This run uses the IHP SG13G2 PDK with a modified .lib file. The gates' delay, capacitance and power values were changed, so the results differ from those of the original IHP SG13G2. The other PDK files (.lef, .gds, wire RC) are unchanged.

[src/rtl/memory_access_unit_if.sv]
// Data-memory port of the memory stage: one request at a time on a req/ready handshake.
// The master (memory_access_unit) drives the request side; the memory answers with ready/rdata.
interface memory_access_unit_if #(
    parameter int DATA_WIDTH = 32
);
    logic                    mem_req_o;
    logic                    mem_we_o;
    logic [DATA_WIDTH-1:0]   mem_addr_o;
    logic [DATA_WIDTH-1:0]   mem_wdata_o;
    logic [DATA_WIDTH/8-1:0] mem_wstrb_o;
    logic                    mem_ready_i;
    logic [DATA_WIDTH-1:0]   mem_rdata_i;

    modport master (
        output mem_req_o, mem_we_o, mem_addr_o, mem_wdata_o, mem_wstrb_o,
        input  mem_ready_i, mem_rdata_i
    );

    modport slave (
        input  mem_req_o, mem_we_o, mem_addr_o, mem_wdata_o, mem_wstrb_o,
        output mem_ready_i, mem_rdata_i
    );
endinterface

[src/rtl/memory_access_unit.sv]
// Memory stage: issues one aligned load/store per instruction, lane-aligns store data,
// extracts/extends load data and stalls upstream until the access completes or times out.
module memory_access_unit #(
    parameter int DATA_WIDTH     = 32,
    parameter int TIMEOUT_CYCLES = 255
) (
    input  logic                  clk,
    input  logic                  rst,
    input  logic                  resultSRCE_i,
    input  logic                  memWriteE_i,
    input  logic [DATA_WIDTH-1:0] ALUresultE_i,
    input  logic [DATA_WIDTH-1:0] RD2E_i,
    input  logic [1:0]            memTypeE_i,
    input  logic                  memSignE_i,
    memory_access_unit_if.master  mem,
    output logic                  stall_o,
    output logic [DATA_WIDTH-1:0] readDataM_o,
    output logic                  done_o,
    output logic                  misaligned_o,
    output logic                  timeout_o
);
    localparam logic [1:0] IDLE = 2'd0;
    localparam logic [1:0] REQ  = 2'd1;
    localparam logic [1:0] DONE = 2'd2;

    localparam int              CNT_W    = $clog2(TIMEOUT_CYCLES + 1);
    localparam logic [CNT_W-1:0] CNT_LAST = CNT_W'(TIMEOUT_CYCLES - 1);

    logic [1:0]            state;
    logic [CNT_W-1:0]      wait_cnt;
    logic [DATA_WIDTH-1:0] addr_q;
    logic [DATA_WIDTH-1:0] wdata_q;
    logic [3:0]            wstrb_q;
    logic                  we_q;
    logic [1:0]            type_q;
    logic [1:0]            off_q;
    logic                  sign_q;
    logic                  timeout_q;

    logic                  access;
    logic                  misalign;
    logic [DATA_WIDTH-1:0] lane_wdata;
    logic [3:0]            lane_wstrb;
    logic [7:0]            ld_byte;
    logic [15:0]           ld_half;
    logic [DATA_WIDTH-1:0] load_ext;

    assign access   = resultSRCE_i | memWriteE_i;
    assign misalign = ((memTypeE_i == 2'b01) && ALUresultE_i[0]) ||
                      (memTypeE_i[1] && (ALUresultE_i[1:0] != 2'b00));

    assign stall_o      = ((state == IDLE) && access && !misalign) || (state == REQ);
    assign misaligned_o = (state == IDLE) && access && misalign;
    assign done_o       = (state == DONE);
    assign timeout_o    = timeout_q;

    assign mem.mem_req_o   = (state == REQ);
    assign mem.mem_we_o    = we_q;
    assign mem.mem_addr_o  = addr_q;
    assign mem.mem_wdata_o = wdata_q;
    assign mem.mem_wstrb_o = wstrb_q;

    always_comb begin
        lane_wdata = RD2E_i;
        lane_wstrb = 4'b1111;
        case (memTypeE_i)
            2'b00: begin
                lane_wdata = {4{RD2E_i[7:0]}};
                lane_wstrb = 4'b0001 << ALUresultE_i[1:0];
            end
            2'b01: begin
                lane_wdata = {2{RD2E_i[15:0]}};
                lane_wstrb = 4'b0011 << ALUresultE_i[1:0];
            end
            default: ;
        endcase
    end

    // Extraction uses the latched offset/type, since the pipeline inputs may move on.
    always_comb begin
        ld_byte  = mem.mem_rdata_i[{off_q, 3'b000} +: 8];
        ld_half  = mem.mem_rdata_i[{off_q[1], 4'b0000} +: 16];
        load_ext = mem.mem_rdata_i;
        case (type_q)
            2'b00:   load_ext = {{24{sign_q & ld_byte[7]}}, ld_byte};
            2'b01:   load_ext = {{16{sign_q & ld_half[15]}}, ld_half};
            default: ;
        endcase
    end

    always_ff @(posedge clk) begin
        if (rst) begin
            state       <= IDLE;
            wait_cnt    <= '0;
            addr_q      <= '0;
            wdata_q     <= '0;
            wstrb_q     <= '0;
            we_q        <= 1'b0;
            type_q      <= 2'b00;
            off_q       <= 2'b00;
            sign_q      <= 1'b0;
            timeout_q   <= 1'b0;
            readDataM_o <= '0;
        end else begin
            case (state)
                IDLE: begin
                    timeout_q <= 1'b0;
                    if (access && !misalign) begin
                        addr_q   <= {ALUresultE_i[DATA_WIDTH-1:2], 2'b00};
                        wdata_q  <= lane_wdata;
                        wstrb_q  <= memWriteE_i ? lane_wstrb : 4'b0000;
                        we_q     <= memWriteE_i;
                        type_q   <= memTypeE_i;
                        off_q    <= ALUresultE_i[1:0];
                        sign_q   <= memSignE_i;
                        wait_cnt <= '0;
                        state    <= REQ;
                    end
                end
                REQ: begin
                    if (mem.mem_ready_i) begin
                        if (!we_q) readDataM_o <= load_ext;
                        state <= DONE;
                    end else if (wait_cnt == CNT_LAST) begin
                        if (!we_q) readDataM_o <= '0;
                        timeout_q <= 1'b1;
                        state     <= DONE;
                    end else begin
                        wait_cnt <= wait_cnt + 1'b1;
                    end
                end
                DONE: begin
                    timeout_q <= 1'b0;
                    state     <= IDLE;
                end
                default: state <= IDLE;
            endcase
        end
    end
endmodule

[src/flat_wrapper.sv]
// flat-port wrapper written by rule: the top's interface ports become plain ports
module memory_access_unit_flat 
#(
    parameter int DATA_WIDTH     = 32,
    parameter int TIMEOUT_CYCLES = 255
)
  (clk, rst, resultSRCE_i, memWriteE_i, ALUresultE_i, RD2E_i, memTypeE_i, memSignE_i, stall_o, readDataM_o, done_o, misaligned_o, timeout_o, mem_mem_req_o, mem_mem_we_o, mem_mem_addr_o, mem_mem_wdata_o, mem_mem_wstrb_o, mem_mem_ready_i, mem_mem_rdata_i);
  memory_access_unit_if #(.DATA_WIDTH(DATA_WIDTH)) mem_i ();
  input  logic clk;
  input  logic rst;
  input  logic resultSRCE_i;
  input  logic memWriteE_i;
  input  logic [DATA_WIDTH-1:0] ALUresultE_i;
  input  logic [DATA_WIDTH-1:0] RD2E_i;
  input  logic [1:0] memTypeE_i;
  input  logic memSignE_i;
  output logic stall_o;
  output logic [DATA_WIDTH-1:0] readDataM_o;
  output logic done_o;
  output logic misaligned_o;
  output logic timeout_o;
  output wire logic [$bits(mem_i.mem_req_o)-1:0] mem_mem_req_o;
  output wire logic [$bits(mem_i.mem_we_o)-1:0] mem_mem_we_o;
  output wire logic [$bits(mem_i.mem_addr_o)-1:0] mem_mem_addr_o;
  output wire logic [$bits(mem_i.mem_wdata_o)-1:0] mem_mem_wdata_o;
  output wire logic [$bits(mem_i.mem_wstrb_o)-1:0] mem_mem_wstrb_o;
  input wire logic [$bits(mem_i.mem_ready_i)-1:0] mem_mem_ready_i;
  input wire logic [$bits(mem_i.mem_rdata_i)-1:0] mem_mem_rdata_i;
  assign mem_mem_req_o = mem_i.mem_req_o;
  assign mem_mem_we_o = mem_i.mem_we_o;
  assign mem_mem_addr_o = mem_i.mem_addr_o;
  assign mem_mem_wdata_o = mem_i.mem_wdata_o;
  assign mem_mem_wstrb_o = mem_i.mem_wstrb_o;
  assign mem_i.mem_ready_i = mem_mem_ready_i;
  assign mem_i.mem_rdata_i = mem_mem_rdata_i;
  memory_access_unit #(.DATA_WIDTH(DATA_WIDTH), .TIMEOUT_CYCLES(TIMEOUT_CYCLES)) u_core (.clk(clk), .rst(rst), .resultSRCE_i(resultSRCE_i), .memWriteE_i(memWriteE_i), .ALUresultE_i(ALUresultE_i), .RD2E_i(RD2E_i), .memTypeE_i(memTypeE_i), .memSignE_i(memSignE_i), .mem(mem_i), .stall_o(stall_o), .readDataM_o(readDataM_o), .done_o(done_o), .misaligned_o(misaligned_o), .timeout_o(timeout_o));
endmodule
[config.mk]
export PLATFORM = ihp-sg13g2
export DESIGN_NAME = memory_access_unit_flat
export DESIGN_NICKNAME = d
export VERILOG_FILES = /design/src/rtl/memory_access_unit_if.sv /design/src/rtl/memory_access_unit.sv /design/src/flat_wrapper.sv
export SDC_FILE = /design/constraint.sdc
export NUM_CORES = 1
export LEC_CHECK = 0
export ABC_AREA = 1
export BUFFER_PORTS_ARGS = -buffer_cell sg13g2_buf_2
export CAP_MARGIN = 10
export CORE_ASPECT_RATIO = 0.5
export CORE_MARGIN = 30
export CORE_UTILIZATION = 52
export CTS_CLUSTER_SIZE = 4
export DETAILED_ROUTE_END_ITERATION = 16
export GPL_ROUTABILITY_DRIVEN = 0
export GPL_TIMING_DRIVEN = 0
export LIB_FILES = /design/modified/sg13g2_stdcell_typ_1p20V_25C.lib
export PLACE_DENSITY = 0.81
export SLEW_MARGIN = 20
export SYNTH_ARGS = -nofsm -noshare
export SYNTH_HDL_FRONTEND = slang
export SYNTH_SLANG_ARGS = --single-unit
[constraint.sdc]
create_clock -name clk -period 2.3 [get_ports clk]
set_clock_uncertainty 0.2 [all_clocks]
set_input_delay 0.23 -clock clk [delete_from_list [all_inputs] [get_ports clk]]
set_output_delay 0.23 -clock clk [all_outputs]
set_load 0.005 [all_outputs]
[ihp-sg13g2_excerpts/config.mk]
# From ihp-sg13g2/config.mk (excerpt)
# The design's config.mk overrides what is set with ?=.
export DONT_USE_CELLS += \
sg13g2_lgcp_1 \
sg13g2_sighold \
sg13g2_slgcp_1 \
sg13g2_dfrbp_2
export IO_PLACER_V ?= Metal2
export IO_PLACER_H ?= Metal3
export CORE_MARGIN ?= 17.5
export PLACE_DENSITY ?= 0.65
export MIN_ROUTING_LAYER    ?= Metal2
export MAX_ROUTING_LAYER    ?= Metal5
[ihp-sg13g2_excerpts/tech.lef]
# From ihp-sg13g2/lef/sg13g2_tech.lef (excerpt)
LAYER Metal1
  TYPE ROUTING ;
  DIRECTION HORIZONTAL ;
  PITCH 0.42 ;
  WIDTH 0.16 ;
END Metal1
LAYER Metal2
  TYPE ROUTING ;
  DIRECTION VERTICAL ;
  PITCH 0.48 ;
  WIDTH 0.20 ;
END Metal2
LAYER Metal3
  TYPE ROUTING ;
  DIRECTION HORIZONTAL ;
  PITCH 0.42 ;
  WIDTH 0.20 ;
END Metal3
LAYER Metal4
  TYPE ROUTING ;
  DIRECTION VERTICAL ;
  PITCH 0.48 ;
  WIDTH 0.20 ;
END Metal4
LAYER Metal5
  TYPE ROUTING ;
  DIRECTION HORIZONTAL ;
  PITCH 0.42 ;
  WIDTH 0.20 ;
END Metal5
# From ihp-sg13g2/lef/sg13g2_stdcell.lef (excerpt)
SITE CoreSite
  CLASS CORE ;
  SIZE 0.48 BY 3.78 ;
END CoreSite
[ihp-sg13g2_excerpts/setRC.tcl]
# From ihp-sg13g2/setRC.tcl (excerpt)
# kohm/um and pF/um, for estimates until the routed wires are extracted.
set_layer_rc -layer Metal2 -resistance 2.53519E-03 -capacitance 1.69121E-04
set_layer_rc -layer Metal3 -resistance 1.54329E-03 -capacitance 1.82832E-04
set_layer_rc -layer Metal4 -resistance 6.31424E-04 -capacitance 1.66454E-04
set_layer_rc -layer Metal5 -resistance 6.84051E-04 -capacitance 8.57431E-05
set_wire_rc -signal -resistance 2.07259E-03 -capacitance 1.73072E-04
set_wire_rc -clock -resistance 2.48603E-03 -capacitance 1.44812E-04
[ihp-sg13g2_excerpts/modified/cells.lib]
/* modified .lib: these are not the original PDK's values */
/* Excerpt of the modified library that the flow read. Cells: for some kinds of gate, the type with
   the most instances after synthesis of the first run. It also covers part of the worst setup path
   after synthesis of the first run. Delay tables are given for some arcs of that path, cut to the
   rows and columns near its slews and loads. Further tables are examples, with their first few
   index points only. Everything else is left out. */
/* /design/modified/sg13g2_stdcell_typ_1p20V_25C.lib (modified) */
library (sg13g2_stdcell_typ_1p20V_25C) {
  delay_model : table_lookup;
  capacitive_load_unit (1,pf);
  leakage_power_unit : "1pW";
  time_unit : "1ns";
  voltage_unit : "1V";
  nom_voltage : 1.2;
  power_lut_template (POWER_7x7ds1) {
    variable_1 : input_transition_time;
    variable_2 : total_output_net_capacitance;
  }
  lu_table_template (TIMING_DELAY_7x7ds1) {
    variable_1 : input_net_transition;
    variable_2 : total_output_net_capacitance;
  }
  power_lut_template (passive_POWER_7x1ds1) {
    variable_1 : input_transition_time;
  }
  cell (sg13g2_a21oi_1) {
    area : 9.072;
    cell_leakage_power : 154.544;
    pin (Y) {
      direction : "output";
      function : "!((A1*A2)+B1)";
      internal_power () {
        related_pin : "B1";
        rise_power (POWER_7x7ds1) {
          index_1 ("0.0186, 0.0966, 0.174");
          index_2 ("0.001, 0.0234");
          values ( \
            "0.00275597, 0.00330585", \
            "0.00268293, 0.00300001", \
            "0.00287217, 0.00290594" \
          );
        }
      }
    }
    pin (A1) {
      direction : "input";
      capacitance : 0.00370712;
    }
    pin (A2) {
      direction : "input";
      capacitance : 0.00375087;
    }
    pin (B1) {
      direction : "input";
      capacitance : 0.0035403;
    }
  }
  cell (sg13g2_a21oi_2) {
    area : 14.5152;
    pin (Y) {
      direction : "output";
      function : "!((A1*A2)+B1)";
      timing () {
        related_pin : "A1";
        timing_sense : negative_unate;
        timing_type : combinational;
        cell_rise (TIMING_DELAY_7x7ds1) {
          index_1 ("0.0186, 0.0966");
          index_2 ("0.001, 0.0468, 0.078");
          values ( \
            "0.0478119, 0.199942, 0.301282", \
            "0.0753736, 0.2362, 0.338055" \
          );
        }
      }
    }
    pin (A1) {
      direction : "input";
      capacitance : 0.00715004;
    }
    pin (A2) {
      direction : "input";
      capacitance : 0.00747874;
    }
    pin (B1) {
      direction : "input";
      capacitance : 0.00693734;
    }
  }
  cell (sg13g2_and2_1) {
    area : 9.072;
    cell_leakage_power : 194.03;
    pin (X) {
      direction : "output";
      function : "(A*B)";
      timing () {
        related_pin : "A";
        timing_sense : positive_unate;
        timing_type : combinational;
        cell_fall (TIMING_DELAY_7x7ds1) {
          index_1 ("0.0186, 0.0966, 0.174");
          index_2 ("0.001, 0.0234");
          values ( \
            "0.0625824, 0.124651", \
            "0.0998306, 0.163446", \
            "0.123047, 0.188441" \
          );
        }
      }
    }
    pin (A) {
      direction : "input";
      capacitance : 0.00251713;
    }
    pin (B) {
      direction : "input";
      capacitance : 0.00251076;
    }
  }
  cell (sg13g2_buf_1) {
    area : 7.2576;
    cell_leakage_power : 104.801;
    pin (X) {
      direction : "output";
      function : "A";
      timing () {
        related_pin : "A";
        timing_sense : positive_unate;
        timing_type : combinational;
        cell_fall (TIMING_DELAY_7x7ds1) {
          index_1 ("0.0186, 0.0966, 0.174");
          index_2 ("0.001, 0.0234");
          values ( \
            "0.0743046, 0.152126", \
            "0.120529, 0.200412", \
            "0.148644, 0.230484" \
          );
        }
      }
    }
    pin (A) {
      direction : "input";
      capacitance : 0.00301031;
    }
  }
  cell (sg13g2_dfrbpq_1) {
    area : 48.9888;
    cell_leakage_power : 719.828;
    pin (Q) {
      direction : "output";
      function : "IQ";
      timing () {
        related_pin : "CLK";
        timing_sense : non_unate;
        timing_type : rising_edge;
        cell_rise (TIMING_DELAY_7x7ds1) {
          index_1 ("0.0186, 0.0966");
          index_2 ("0.001, 0.0234");
          values ( \
            "0.201642, 0.285807", \
            "0.250109, 0.335016" \
          );
        }
      }
    }
    pin (CLK) {
      direction : "input";
      capacitance : 0.00360058;
      internal_power () {
        rise_power (passive_POWER_7x1ds1) {
          index_1 ("0.0186, 0.0966");
          values ( \
            "0.00872697, 0.0084218" \
          );
        }
      }
    }
    pin (D) {
      direction : "input";
      capacitance : 0.00184551;
    }
    pin (RESET_B) {
      direction : "input";
      capacitance : 0.00661266;
    }
    ff (IQ,IQN) {
      clear : "RESET_B'";
      clocked_on : "CLK";
      next_state : "D";
    }
  }
  cell (sg13g2_inv_1) {
    area : 5.4432;
    cell_leakage_power : 90.0946;
    pin (Y) {
      direction : "output";
      function : "!(A)";
      timing () {
        related_pin : "A";
        timing_sense : negative_unate;
        timing_type : combinational;
        cell_fall (TIMING_DELAY_7x7ds1) {
          index_1 ("0.0186, 0.0966");
          index_2 ("0.001, 0.0234, 0.039");
          values ( \
            "0.034399, 0.124816, 0.184432", \
            "0.0686537, 0.20388, 0.268984" \
          );
        }
      }
    }
    pin (A) {
      direction : "input";
      capacitance : 0.00378503;
    }
  }
  cell (sg13g2_mux2_1) {
    area : 18.144;
    cell_leakage_power : 234.022;
    pin (X) {
      direction : "output";
      function : "(!S*A0)+(S*A1)";
      timing () {
        related_pin : "A0";
        timing_sense : positive_unate;
        timing_type : combinational;
        cell_rise (TIMING_DELAY_7x7ds1) {
          index_1 ("0.0186, 0.0966");
          index_2 ("0.001, 0.0234, 0.039");
          values ( \
            "0.0824283, 0.156109, 0.202423", \
            "0.119481, 0.193509, 0.239924" \
          );
        }
      }
    }
    pin (A0) {
      direction : "input";
      capacitance : 0.00319763;
    }
    pin (A1) {
      direction : "input";
      capacitance : 0.0033173;
    }
    pin (S) {
      direction : "input";
      capacitance : 0.00580786;
    }
  }
  cell (sg13g2_nand2_1) {
    area : 7.2576;
    cell_leakage_power : 92.62;
    pin (Y) {
      direction : "output";
      function : "!(A*B)";
      timing () {
        related_pin : "A";
        timing_sense : negative_unate;
        timing_type : combinational;
        cell_rise (TIMING_DELAY_7x7ds1) {
          index_1 ("0.0186, 0.0966, 0.174");
          index_2 ("0.001, 0.0234, 0.039");
          values ( \
            "0.0372575, 0.142451, 0.213357", \
            "0.0716772, 0.212401, 0.285837", \
            "0.0888541, 0.267825, 0.350032" \
          );
        }
      }
    }
    pin (A) {
      direction : "input";
      capacitance : 0.00406916;
    }
    pin (B) {
      direction : "input";
      capacitance : 0.00419915;
    }
  }
  cell (sg13g2_nor2_1) {
    area : 7.2576;
    cell_leakage_power : 56.388;
    pin (Y) {
      direction : "output";
      function : "!(A+B)";
      internal_power () {
        related_pin : "B";
        rise_power (POWER_7x7ds1) {
          index_1 ("0.0186, 0.0966");
          index_2 ("0.001, 0.0234");
          values ( \
            "0.00266232, 0.00316028", \
            "0.00256289, 0.00285839" \
          );
        }
      }
    }
    pin (A) {
      direction : "input";
      capacitance : 0.00352719;
    }
    pin (B) {
      direction : "input";
      capacitance : 0.00338611;
    }
  }
  cell (sg13g2_nor2b_1) {
    area : 9.072;
    pin (Y) {
      direction : "output";
      function : "!(A+!B_N)";
      timing () {
        related_pin : "A";
        timing_sense : negative_unate;
        timing_type : combinational;
        cell_rise (TIMING_DELAY_7x7ds1) {
          index_1 ("0.0186, 0.0966");
          index_2 ("0.001, 0.0234");
          values ( \
            "0.0473315, 0.225238", \
            "0.0780605, 0.272502" \
          );
        }
      }
    }
    pin (A) {
      direction : "input";
      capacitance : 0.00339124;
    }
    pin (B_N) {
      direction : "input";
      capacitance : 0.00262848;
    }
  }
  cell (sg13g2_o21ai_1) {
    area : 9.072;
    cell_leakage_power : 113.976;
    pin (Y) {
      direction : "output";
      function : "!((A1+A2)*B1)";
      timing () {
        related_pin : "A1";
        timing_sense : negative_unate;
        timing_type : combinational;
        cell_rise (TIMING_DELAY_7x7ds1) {
          index_1 ("0.0186, 0.0966");
          index_2 ("0.001, 0.0234, 0.039");
          values ( \
            "0.113631, 0.380166, 0.562673", \
            "0.162092, 0.435254, 0.618242" \
          );
        }
      }
    }
    pin (A1) {
      direction : "input";
      capacitance : 0.00394471;
    }
    pin (A2) {
      direction : "input";
      capacitance : 0.0039085;
    }
    pin (B1) {
      direction : "input";
      capacitance : 0.00375527;
    }
  }
  cell (sg13g2_tiehi) {
    area : 7.2576;
    cell_leakage_power : 69.6793;
    pin (L_HI) {
      direction : "output";
      function : "1";
    }
  }
}
The following results are with the modified .lib, not the original.
# Cells and area after synthesis of the first run, for the excerpt's cell types
[synth_cell_usage] lib_cell="nor2_1" n=188 area_um2=1364.4
[synth_cell_usage] lib_cell="dfrbpq_1" n=115 area_um2=5633.7
[synth_cell_usage] lib_cell="a21oi_1" n=88 area_um2=798.3
[synth_cell_usage] lib_cell="nor2b_1" n=58 area_um2=526.2
[synth_cell_usage] lib_cell="inv_1" n=41 area_um2=223.2
[synth_cell_usage] lib_cell="nand2_1" n=40 area_um2=290.3
[synth_cell_usage] lib_cell="buf_1" n=31 area_um2=225.0
[synth_cell_usage] lib_cell="mux2_1" n=13 area_um2=235.9
[synth_cell_usage] lib_cell="and2_1" n=9 area_um2=81.6
[synth_cell_usage] lib_cell="o21ai_1" n=9 area_um2=81.6
[synth_cell_usage] lib_cell="a21oi_2" n=2 area_um2=29.0
[synth_cell_usage] lib_cell="tiehi" n=1 area_um2=7.3
[synth_cell_usage] lib_cell="types not in the excerpt (16)" n=121 area_um2=1278.3
[synth_cell_usage] lib_cell="all cells" n=716 area_um2=10774.9

# Slew, load and delay along the worst setup path after synthesis of the first run
# OpenSTA, ideal clock, no wires.
[synth_launch] path_kind="flip-flop to flip-flop" launch_clock_arrival_ns=0.0000
[synth_path_arcs] lib_cell="dfrbpq_1" pins="CLK -> Q" edge_in_out="rise -> rise" in_slew_ns=0.0000 fanout=1 output_load_pF=0.0116 arc_delay_ns=0.2298
[synth_path_arcs] lib_cell="buf_8" pins="A -> X" edge_in_out="rise -> rise" in_slew_ns=0.0745 fanout=10 output_load_pF=0.0538 arc_delay_ns=0.1465
[synth_path_arcs] lib_cell="inv_1" pins="A -> Y" edge_in_out="rise -> fall" in_slew_ns=0.0592 fanout=4 output_load_pF=0.0145 arc_delay_ns=0.1210
[synth_path_arcs] lib_cell="a21oi_1" pins="B1 -> Y" edge_in_out="fall -> rise" in_slew_ns=0.0984 fanout=1 output_load_pF=0.0037 arc_delay_ns=0.0994
[synth_path_arcs] lib_cell="a21oi_1" pins="A1 -> Y" edge_in_out="rise -> fall" in_slew_ns=0.0785 fanout=1 output_load_pF=0.0025 arc_delay_ns=0.0772
[synth_path_arcs] lib_cell="and2_1" pins="A -> X" edge_in_out="fall -> fall" in_slew_ns=0.0517 fanout=1 output_load_pF=0.0030 arc_delay_ns=0.0839
[synth_path_arcs] lib_cell="buf_1" pins="A -> X" edge_in_out="fall -> fall" in_slew_ns=0.0247 fanout=3 output_load_pF=0.0181 arc_delay_ns=0.1374
[synth_path_arcs] lib_cell="a21oi_2" pins="A1 -> Y" edge_in_out="fall -> rise" in_slew_ns=0.0908 fanout=7 output_load_pF=0.0336 arc_delay_ns=0.1874
[synth_path_arcs] lib_cell="buf_8" pins="A -> X" edge_in_out="rise -> rise" in_slew_ns=0.1852 fanout=10 output_load_pF=0.0367 arc_delay_ns=0.1910
[synth_path_arcs] lib_cell="a21oi_1" pins="A1 -> Y" edge_in_out="rise -> fall" in_slew_ns=0.0549 fanout=1 output_load_pF=0.0033 arc_delay_ns=0.0710
[synth_path_arcs] lib_cell="nor2b_1" pins="A -> Y" edge_in_out="fall -> rise" in_slew_ns=0.0732 fanout=1 output_load_pF=0.0035 arc_delay_ns=0.0898
[synth_path_arcs] lib_cell="nor2b_1" pins="A -> Y" edge_in_out="rise -> fall" in_slew_ns=0.0778 fanout=1 output_load_pF=0.0019 arc_delay_ns=0.0545
[synth_path_end] arrival_ns=1.4890 t_required_ns=1.9416 path_slack_ns=0.4527

The following results are with the modified .lib, not the original.
==> out/results.ini, run 1 <==
[logic_synthesis]
synth.distinct_cells = 28
ys_ff_latch = 115
synth.avg_cell_area_sq_um = 15.05
ys_seq_area_share_pct = 52.29
netlist_area_sq_um = 10780
synth_ff_type = dfrbpq_1
postSynthCellCount = 716
synth_warnings = 1

[routing]
wirelength_metal2_um = 24270
routedWlPerCell_um = 39.07
dr.max_layer_used = Metal5
drc = 0
via_count = 8544
ant_nets = 0
wl_metal4_um = 8963
finalWirelength_um = 50160
dr.first_iter.drc_count = 1085
drt_first_pass_iters = 5
metal3_length_um = 16790
avgViaCountPerCell = 6.654

[sta]
tightestPinTransition_ns = 0.4222
worst_slack_ns = -0.1815
fin_crit_sh_pct = 107.9
hold_viol_final = 0
max-slew-margin-rel_pct = 83.16
final.min_clock_period_ns = 2.481
max_freq_ghz = 0.4030
rsz0062_at_grt = yes
setup_viol_count_final = 60
drv_slew = 0
drv_fanout = 1

[critical_path]
timing.rr.end = u_core.mem.mem_wstrb_o[0]$_SDFFE_PP0P_
critPathCaptureType = flip-flop
path_class = reg -> reg
arrival_ns = 2.66
crit_family = buffers and inverters
path_cells = nor2_2 -> o21ai_1 -> nor2_2 -> buf_1 -> buf_2 -> buf_8 -> buf_1 -> nand3_1 -> buf_4 -> o21ai_1
critPathLaunchType = flip-flop
worstReg2RegStart = u_core.state[1]$_SDFFE_PP0P_
cp.required_ns = 2.48
reg2reg_slack_ns = -0.18
slowest_stage = o21ai_1
slowest_delay_ns = 0.27
ff2ff_path_depth = 10
worst-path-buf-inv = 5
worst-path-max-fanout = 5
worst-path-stages = 10

[final_layout]
regArea_sq_um = 5637
layout-drive-gt1-share_pct = 31.54
diodes = 0
final_cell_mix = buf_2 (225), nor2_1 (153), tiehi (115)
final_nets = 1377
multi_input_area_sq_um = 4714
final_common_cell = buf_2
fillers = 432
area_growth_pct = 70.92
final_cell_count_no_fill = 1284

[clock_tree]
root_buffer = buf_8
htree_levels = 5
insertion_delay_ns = 0.63
cts.sinks = 115
clk_path_buf_depth = 3
tritoncts = built
numCtsBuffers = 49
clkSlewWorstSetupHoldPaths_ns = 0.04

[global_routing]
grt_pass1_wl_um = 59800
antenna_found_initial = 0
grt_pass1_vias = 7430
grt_max_degree = 17
gr-total-overflow = 0
grt_use_total_pct = 12.40

[floorplan]
die-area_sq_um = 42640
initial_core_util_pct = 54.00
ios = 210
die_x_um = 263.6
die_h_um = 161.8
tapCellCount = 0
core_area_sq_um = 19950
num_rows = 26

[place]
portBuffers = 205
hpwlAfterDp_um = 25870
preCtsSetupSlack_ns = -0.6141
dp.cells = 1078

[outcome]
status = complete, but fails checks
violations = max-fanout violations, negative setup slack

[hold_path]
min-delay-start = ALUresultE_i[0]
worstHoldEndpoint = u_core.mem.mem_wstrb_o[1]$_SDFFE_PP0P_
holdPathStages = 5
hp-class = in -> reg

[power_and_ir_drop]
total_power_mw = 6.258
p_leak_nw = 346.2
peakVddDrop_v = 0.005893
power-per-cell-area_nw_per_um2 = 339.8

[flow_run]
cap_violations = 0

[how the worst max path moves through the flow]
stage	startpoint	endpoint	slack, ns
global placement	ALUresultE_i[0]	stall_o	-0.009
detailed placement	ALUresultE_i[0]	stall_o	-0.61
CTS	u_core.state[0]$_SDFFE_PP0P_	stall_o	-0.19
finish	u_core.state[1]$_SDFFE_PP0P_	u_core.mem.mem_wstrb_o[0]$_SDFFE_PP0P_	-0.18
global route	u_core.state[0]$_SDFFE_PP0P_	u_core.readDataM_o[1]$_SDFFE_PP0P_	-0.31
floorplan	u_core.off_q[1]$_SDFFE_PP0P_	u_core.readDataM_o[21]$_SDFFE_PP0P_	0.45
[logic make-up after synthesis]
logic type / after synthesis / share of synthesized area [%]
and+or+nand+nor: 363 / 26.98
AOI/OAI and AO/OA: 129 / 11.73
DFF: 115 / 52.29
buffers and inverters: 94 / 6.685
muxes: 13 / 2.189
other: 2 / 0.1347
[flip-flops by register name (all words and copies together) (netlist names)]
name and flops:
u_core.mem.mem_wstrb_o 4, u_core.timeout_o 1, u_core.type_q 2, u_core.mem.mem_we_o 1
u_core.sign_q 1, u_core.readDataM_o 32, u_core.wait_cnt 8, u_core.mem.mem_addr_o 30
u_core.mem.mem_wdata_o 32, u_core.state 2, u_core.off_q 2
[what timing repair did]
item                                   CTS  global route
hold buffers                           107             0
setup endpoints to repair               74           104
endpoints found under the hold margin  108             0
pin swaps                                4            11
resized for setup                       36           149
setup buffers                           13            31
[layer usage]
layer / vias to the layer above / global-route usage (%)
Metal5: - / 0
Metal4: 37 / 1.916
Metal3: 984 / 15.04
Metal1: 3437 / -
Metal2: 4086 / 35.15
[synthesized netlist by cell type (5+ instances only)]
| master | number | share of area (%) |
|---|---|---|
| buf_1 | 31 | 2.1 |
| nor2_1 | 188 | 13 |
| inv_1 | 41 | 2.1 |
| nor2b_1 | 58 | 4.9 |
| o21ai_1 | 9 | 0.76 |
| a21oi_1 | 88 | 7.4 |
| nand3_1 | 5 | 0.42 |
| a22oi_1 | 22 | 2.2 |
| dfrbpq_1 | 115 | 52 |
| nor3_1 | 51 | 4.3 |
| a221oi_1 | 8 | 1.1 |
| nand2_1 | 40 | 2.7 |
| and2_1 | 9 | 0.76 |
| nor2_2 | 5 | 0.51 |
| buf_2 | 10 | 0.84 |
| mux2_1 | 13 | 2.2 |
[final cells by class]
cell class | count | share of cell area, %
Sequential cell | 115 | 30.61
Multi-Input combinational cell | 505 | 25.59
Timing Repair Buffer | 393 | 25.41
Clock buffer | 49 | 8.167
Tie cell | 117 | 4.610
Buffer | 46 | 3.507
Inverter | 46 | 1.724
Clock inverter | 13 | 0.3842
[metrics by stage]
stage	hold WS, ns	util, %	cell area (sq um)	setup TNS (ns)
after CTS	0.02520	87.23	17410	-1.470
after global routing	0.1443	92.30	18420	-7.888
final	0.1312	92.30	18420	-3.876
after detailed placement	0.1843	69.03	13770	-24.98
after global placement	0.1738	67.50	13470	-0.008605
after floorplan	0.1640	-	11610	0
[worst min-delay path, delay by kind of cell]
kind            cells  cell delay (ns)
compound gates      2             0.31
simple gates        1             0.09
buf+inv             2             0.23
[power breakdown]
part	switching, mW	internal [mW]
sequential	0.0727	2.26
clock	1.14	1.70
combinational	0.622	0.469
total	1.83	4.43
(Power assumes the default switching activity.)
==> inputs of run 2 (changes only) <==
--- a/config.mk
+++ b/config.mk
@@ -5,18 +5,18 @@
 export SDC_FILE = /design/constraint.sdc
 export NUM_CORES = 1
 export LEC_CHECK = 0
-export ABC_AREA = 1
+export ABC_AREA = 0
 export BUFFER_PORTS_ARGS = -buffer_cell sg13g2_buf_2
 export CAP_MARGIN = 10
 export CORE_ASPECT_RATIO = 0.5
 export CORE_MARGIN = 30
-export CORE_UTILIZATION = 52
+export CORE_UTILIZATION = 53
 export CTS_CLUSTER_SIZE = 4
 export DETAILED_ROUTE_END_ITERATION = 16
 export GPL_ROUTABILITY_DRIVEN = 0
 export GPL_TIMING_DRIVEN = 0
 export LIB_FILES = /design/modified/sg13g2_stdcell_typ_1p20V_25C.lib
-export PLACE_DENSITY = 0.81
+export PLACE_DENSITY = 0.82
 export SLEW_MARGIN = 20
 export SYNTH_ARGS = -nofsm -noshare
 export SYNTH_HDL_FRONTEND = slang
The following results are with the modified .lib, not the original.
==> out/results.ini, run 2 <==
[sta]
setup_viol_count_final = 16  ; -73%
drv_slew = 0  ; unchanged
fin_hold_ws_ns = -0.01228  ; -0.1435 ns
hold_viol_final = 2  ; +2
worst_slack_ns = -0.2623  ; -0.08081 ns
final.min_clock_period_ns = 2.562  ; +0.08081 ns
tightestPinTransition_ns = 0.6387  ; +0.2165 ns
max-slew-margin-rel_pct = 74.53  ; -8.6 points
drv_fanout = 1  ; unchanged
fin_crit_sh_pct = 111.4  ; +3.5 points
max_freq_ghz = 0.3903  ; -3.2%
rsz0062_at_grt = yes

[critical_path]
critPathCaptureType = output pin
path_class = reg -> out
arrival_ns = 2.13  ; -0.53 ns
critPathLaunchType = flip-flop
worst-path-max-fanout = 4  ; -1
reg2reg_slack_ns = -0.10  ; +0.08 ns
ff2ff_path_depth = 9  ; -1
cp.required_ns = 1.87  ; -0.61 ns

[final_layout]
area_growth_pct = 61.55
fin_area_sq_um = 17860  ; -3.0%
diodes = 0  ; unchanged
final_cell_mix = buf_2 (233), nand2_1 (138), tiehi (115)
final_util_pct = 89.10  ; -3.2 points
final_nets = 1326  ; -3.7%
final_common_cell = buf_2
layout-drive-gt1-share_pct = 27.98  ; -3.6 points

[floorplan]
die-area_sq_um = 42850  ; +0.47%
ios = 210  ; unchanged
num_rows = 26  ; unchanged
core_area_sq_um = 20050  ; +0.47%
die_x_um = 264.3  ; +0.26%
tapCellCount = 0  ; unchanged
die_h_um = 162.1  ; +0.21%
initial_core_util_pct = 55.15  ; +1.1 points

[logic_synthesis]
synth_area_leaders = dfrbpq_1 (51%), nand2_1 (9.3%), a21oi_1 (7.0%)
synth_ff_type = dfrbpq_1
synth_commonest_cells = nand2_1 (141), dfrbpq_1 (115), a21oi_1 (85), nor2_1 (46), nor2b_1 (42)
synth.distinct_cells = 39  ; +39%
ys_ff_latch = 115  ; unchanged
synthMuxAreaShare_pct = 3.775  ; +1.6 points
postSynthCellCount = 674  ; -5.9%
synthXorXnorAreaFrac_pct = 0.6565  ; +0.66 points
ys_seq_area_share_pct = 50.96  ; -1.3 points
synth_comb_area_leader = simple AND/OR/NAND/NOR gates
yosysTopAreaCellShare_pct = 50.96  ; -1.3 points
yosys.area_share.simple_pct = 21.97  ; -5.0 points
synth.avg_cell_area_sq_um = 16.40  ; +9.0%
synth_warnings = 1  ; unchanged
netlist.top_cell.by_area = dfrbpq_1
netlist_area_sq_um = 11060  ; +2.6%
synth_compound_area_share_pct = 14.69  ; +3.0 points
yosys.cell_count.top_type = nand2_1

[clock_tree]
numCtsBuffers = 49  ; unchanged
clk_path_buf_depth = 3  ; unchanged
htree_levels = 5  ; unchanged
clkSlewWorstSetupHoldPaths_ns = 0.04  ; about the same
insertion_delay_ns = 0.63  ; about the same
tritoncts = built
root_buffer = buf_8
cts.sinks = 115  ; unchanged

[power_and_ir_drop]
total_power_mw = 5.869  ; -6.2%
peakVddDrop_v = 0.008999  ; +53%
power-per-cell-area_nw_per_um2 = 328.6  ; -3.3%
p_leak_nw = 367.9  ; +6.3%

[routing]
avgViaCountPerCell = 6.168  ; -7.3%
dr.first_iter.drc_count = 761  ; -30%
ant_nets = 0  ; unchanged
via_count = 7605  ; -11%
finalWirelength_um = 41870  ; -17%
routedWlPerCell_um = 33.96  ; -13%
drt_first_pass_iters = 5  ; unchanged
drc = 0  ; unchanged

[global_routing]
use_metal2_pct = 34.43  ; -0.72 points
top_usage_layer = Metal2
grt_use_total_pct = 12.36  ; -0.038 points
grt_pass1_wl_um = 58690  ; -1.9%
antenna_found_initial = 0  ; unchanged
use_metal4_pct = 1.664  ; -0.25 points
gr-total-overflow = 0  ; unchanged
grt_max_degree = 17  ; unchanged
grt_util_metal3_pct = 15.65  ; +0.61 points
grt_pass1_vias = 7207  ; -3.0%

[hold_path]
hp-class = in -> reg
holdPathStages = 4  ; -1

[outcome]
violations = negative hold slack, max-fanout violations, negative setup slack
status = complete, but fails checks

[place]
hpwlAfterDp_um = 25600  ; -1.0%
placed_area_sq_um = 14090  ; +2.3%
portBuffers = 206  ; +0.49%

[flow_run]
cap_violations = 0  ; unchanged

run 2: changes by cell type after synthesis, sizes merged, moves of 8 or more:
cell    change
nor3       -28
a22oi      +11
nand2     +101
a21o       +19
o21ai      +19
inv        -35
nor2      -146
nand3      +15
mux2       +10
buf         +9
nor2b      -17
a221oi      -8
run 2: kinds of logic (layout without fill, tap and decap cells):
kind of cell / after synthesis / after routing
AO/OA/AOI/OAI: 165 / 165
XOR/XNOR: 5 / 5
buffers and inverters: 69 / 513
flip-flops: 115 / 115
multiplexers: 23 / 23
other: 2 / 117
AND/OR/NAND/NOR: 295 / 295
run 2: power breakdown:
part / switching [mW] / internal (mW)
combinational: 0.443 / 0.361
sequential: 0.0487 / 2.24
clock: 1.08 / 1.69
run 2: final timing paths:
path | start | endpoint
min reg2reg | u_core.readDataM_o[11]$_SDFFE_PP0P_ | u_core.readDataM_o[11]$_SDFFE_PP0P_
max reg2reg | u_core.state[0]$_SDFFE_PP0P_ | u_core.wait_cnt[5]$_SDFFE_PP0P_
max | u_core.state[0]$_SDFFE_PP0P_ | stall_o
min | rst | u_core.readDataM_o[2]$_SDFFE_PP0P_
run 2: what timing repair did:
action / CTS / global route
resized for setup: 28 / 33
pin swaps: 7 / 18
endpoints found under the setup margin: 79 / 79
setup buffers: 13 / 16
endpoints found under the hold margin: 109 / 1
hold buffers: 104 / 2
run 2: critical path, stage by stage, from the launching register on:
cell and delay, ns:
dfrbpq_2 0.27, nor2_2 0.12, nand4_1 0.32, buf_4 0.27
buf_16 0.14, buf_16 0.11, buf_16 0.10, nand2_2 0.06
buf_2 0.12
run 2: layer usage:
layer / routed length, um / vias up
Metal3: 14670 / 577
Metal4: 4811 / 10
Metal5: 96 / -
Metal1: - / 3369
Metal2: 22290 / 3649
run 2: metrics by stage:
stage	setup TNS, ns	cells	worst slack, ns
6_report	-0.6029	1233	-0.2623
5_1_grt	-5.130	1233	-0.3993
4_1_cts	-0.1028	1219	-0.1028
3_5_place_dp	-28.56	1040	-0.7320
3_3_place_gp	0	995	0.1729
2_1_floorplan	0	789	0.4236
run 2: cell type report:
| cell class | instances | area, sq um |
|---|---|---|
| Timing Repair Buffer | 384 | 4309 |
| Sequential cell | 115 | 5646 |
| Buffer | 56 | 827.4 |
| Multi-Input combinational cell | 488 | 4580 |
| Tie cell | 117 | 849.1 |
| Inverter | 11 | 76.20 |
| Clock inverter | 13 | 70.76 |
| Clock buffer | 49 | 1504 |
| Fill cell | 554 | 2186 |
==> inputs of run 3 (changes only) <==
--- a/config.mk
+++ b/config.mk
@@ -8,9 +8,12 @@
 export ABC_AREA = 0
 export BUFFER_PORTS_ARGS = -buffer_cell sg13g2_buf_2
 export CAP_MARGIN = 10
+export CELL_PAD_IN_SITES_DETAIL_PLACEMENT = 0
+export CELL_PAD_IN_SITES_GLOBAL_PLACEMENT = 1
 export CORE_ASPECT_RATIO = 0.5
 export CORE_MARGIN = 30
-export CORE_UTILIZATION = 53
+export CORE_UTILIZATION = 41
+export CTS_BUF_LIST = sg13g2_buf_8
 export CTS_CLUSTER_SIZE = 4
 export DETAILED_ROUTE_END_ITERATION = 16
 export GPL_ROUTABILITY_DRIVEN = 0
The following results are with the modified .lib, not the original.
==> out/results.ini, run 3 (same netlist as run 2, synthesis figures left out) <==
[outcome]
status = complete, but fails checks
violations = max-fanout violations

[flow_run]
cap_violations = 0  ; unchanged

[critical_path]
slowest_stage = dlygate4sd3_1
worst-path-max-fanout = 8  ; +4
critPathLaunchType = primary input
reg2reg_slack_ns = 0.11  ; +0.21 ns
cp.required_ns = 2.38  ; +0.51 ns
crit_path_end = u_core.readDataM_o[1]$_SDFFE_PP0P_
worstReg2RegStart = u_core.off_q[1]$_SDFFE_PP0P_
ff2ff_path_depth = 9  ; unchanged
critPathMostFrequentCell = buf_2
cp-startpoint = mem_mem_ready_i
path_class = in -> reg
path_cells = dlygate4sd3_1 -> buf_16 -> nand2b_1 -> or3_2 -> buf_2 -> buf_2 -> buf_2 -> o21ai_1
critPathCaptureType = flip-flop
crit_family = buffers and inverters
slowest_delay_ns = 0.59  ; +0.27 ns
worst-path-buf-inv = 5  ; unchanged
arrival_ns = 2.27  ; +0.14 ns
worst-path-stages = 8  ; unchanged
timing.rr.end = u_core.readDataM_o[4]$_SDFFE_PP0P_

[routing]
wirelength_metal2_um = 20670  ; -7.3%
via_count = 6324  ; -17%
wl_metal4_um = 800  ; -83%
finalWirelength_um = 33840  ; -19%
ant_nets = 0  ; unchanged
drt_first_pass_iters = 4  ; -1
metal3_length_um = 12370  ; -16%
routedWlPerCell_um = 27.97  ; -18%
avgViaCountPerCell = 5.226  ; -15%
dr.first_iter.drc_count = 306  ; -60%
drc = 0  ; unchanged

[sta]
hold_viol_final = 0  ; -2
drv_fanout = 1  ; unchanged
fin_hold_ws_ns = 0.03186  ; +0.04413 ns
drv_slew = 0  ; unchanged
final.min_clock_period_ns = 2.194  ; -0.3688 ns
tightestPinTransition_ns = 0.5712  ; -0.06749 ns
tns_ns = 0  ; +0.6029 ns
max_freq_ghz = 0.4559  ; +17%
fin_crit_sh_pct = 95.37  ; -16 points
max-slew-margin-rel_pct = 77.22  ; +2.7 points
setup_viol_count_final = 0  ; -16

[power_and_ir_drop]
power-per-cell-area_nw_per_um2 = 303.4  ; -7.7%
p_leak_nw = 818.9  ; +120%
peakVddDrop_v = 0.005341  ; -41%
total_power_mw = 5.192  ; -12%

[final_layout]
final_cell_mix = buf_2 (228), nand2_1 (139), tiehi (115)
area_growth_pct = 54.74
fillers = 1340  ; +140%
final_nets = 1303  ; -1.7%
regArea_sq_um = 5639  ; -0.13%
multi_input_area_sq_um = 4563  ; -0.36%
final_util_pct = 65.08  ; -24 points
final_common_cell = buf_2
fin_area_sq_um = 17110  ; -4.2%
layout-drive-gt1-share_pct = 27.36  ; -0.63 points
diodes = 0  ; unchanged

[global_routing]
gr-total-overflow = 0  ; unchanged
top_usage_layer = Metal2
grt_pass1_wl_um = 49420  ; -16%
antenna_found_initial = 0  ; unchanged
grt_max_degree = 17  ; unchanged
use_metal2_pct = 23.74  ; -11 points
use_metal4_pct = 0.09177  ; -1.6 points
grt_use_total_pct = 8.497  ; -3.9 points
grt_util_metal3_pct = 11.52  ; -4.1 points
grt_pass1_vias = 6631  ; -8.0%

[floorplan]
initial_core_util_pct = 42.06  ; -13 points
ios = 210  ; unchanged
num_rows = 30  ; +15%
die-area_sq_um = 51470  ; +20%
tapCellCount = 0  ; unchanged
core_area_sq_um = 26290  ; +31%
die_h_um = 176.1  ; +8.6%
die_x_um = 292.2  ; +11%

[clock_tree]
root_buffer = buf_8
cts.sinks = 115  ; unchanged
tritoncts = built
numCtsBuffers = 49  ; unchanged
clk_path_buf_depth = 3  ; unchanged
htree_levels = 5  ; unchanged
clkSlewWorstSetupHoldPaths_ns = 0.04  ; about the same
insertion_delay_ns = 0.49  ; -0.14 ns

[place]
portBuffers = 206  ; unchanged
placed_area_sq_um = 14090  ; unchanged
hpwlAfterDp_um = 26240  ; +2.5%

[hold_path]
hp-class = in -> reg
min-delay-start = RD2E_i[26]

## run 3: cell count changes in the layout (fill, tap and decap cells not counted), sizes merged
cell,change
buf,-12
dlygate4sd3,-11
## run 3: worst reg2reg max path: cells and delay by family (launching register included)
| kind | cells | stage delay [ns] |
|---|---|---|
| compound gates | 4 | 0.73 |
| buf+inv | 5 | 0.81 |
| flops | 1 | 0.26 |
## run 3: per-stage QoR
step,setup slack (ns),std cells
finish,0.1065,1210
detailed placement,-0.7744,1040
CTS,-0.007812,1205
global route,-0.001230,1210
global placement,0.1406,995
floorplan,0.4236,789
## run 3: area by class of cell
| class | instances | area share (%) |
|---|---|---|
| multi-input combinational | 488 | 26.67 |
| sequential | 115 | 32.96 |
| clock inverter | 13 | 0.4136 |
| inverter | 11 | 0.4454 |
| tie | 117 | 4.963 |
| buffer | 56 | 4.592 |
| timing repair buffer | 361 | 23.20 |
| clock buffer | 49 | 6.755 |
## run 3: worst min-delay path by stage
stage                                                         end  slack (ns)  cells after the start
final                     u_core.mem.mem_wdata_o[26]$_SDFFE_PP0P_        0.03                      5
after detailed placement            u_core.timeout_o$_SDFFE_PP0P_        0.18                      2
after CTS                 u_core.mem.mem_wdata_o[25]$_SDFFE_PP0P_        0.02                      5
after floorplan                     u_core.timeout_o$_SDFFE_PP0P_        0.16                      2
after global placement              u_core.timeout_o$_SDFFE_PP0P_        0.17                      2
after global routing      u_core.mem.mem_wdata_o[25]$_SDFFE_PP0P_        0.04                      5
## run 3: metal layers
metal / share of wire, % / vias up
Metal4: 2.4 / 0
Metal3: 37 / 142
Metal5: 0 / -
Metal1: - / 3332
Metal2: 61 / 2850
## run 3: power by group
part           internal, mW  switching [mW]
combinational         0.338           0.394
sequential             2.24          0.0408
clock                  1.27           0.914
## run 3: timing repair
action                                  in CTS  in global routing
endpoints found under the hold margin      101                  0
pin swaps                                    5                 13
endpoints found under the setup margin      93                 58
gates resized for setup                     27                 17
hold buffers                                93                  0
setup buffers                               10                  8
cloned                                       0                  0
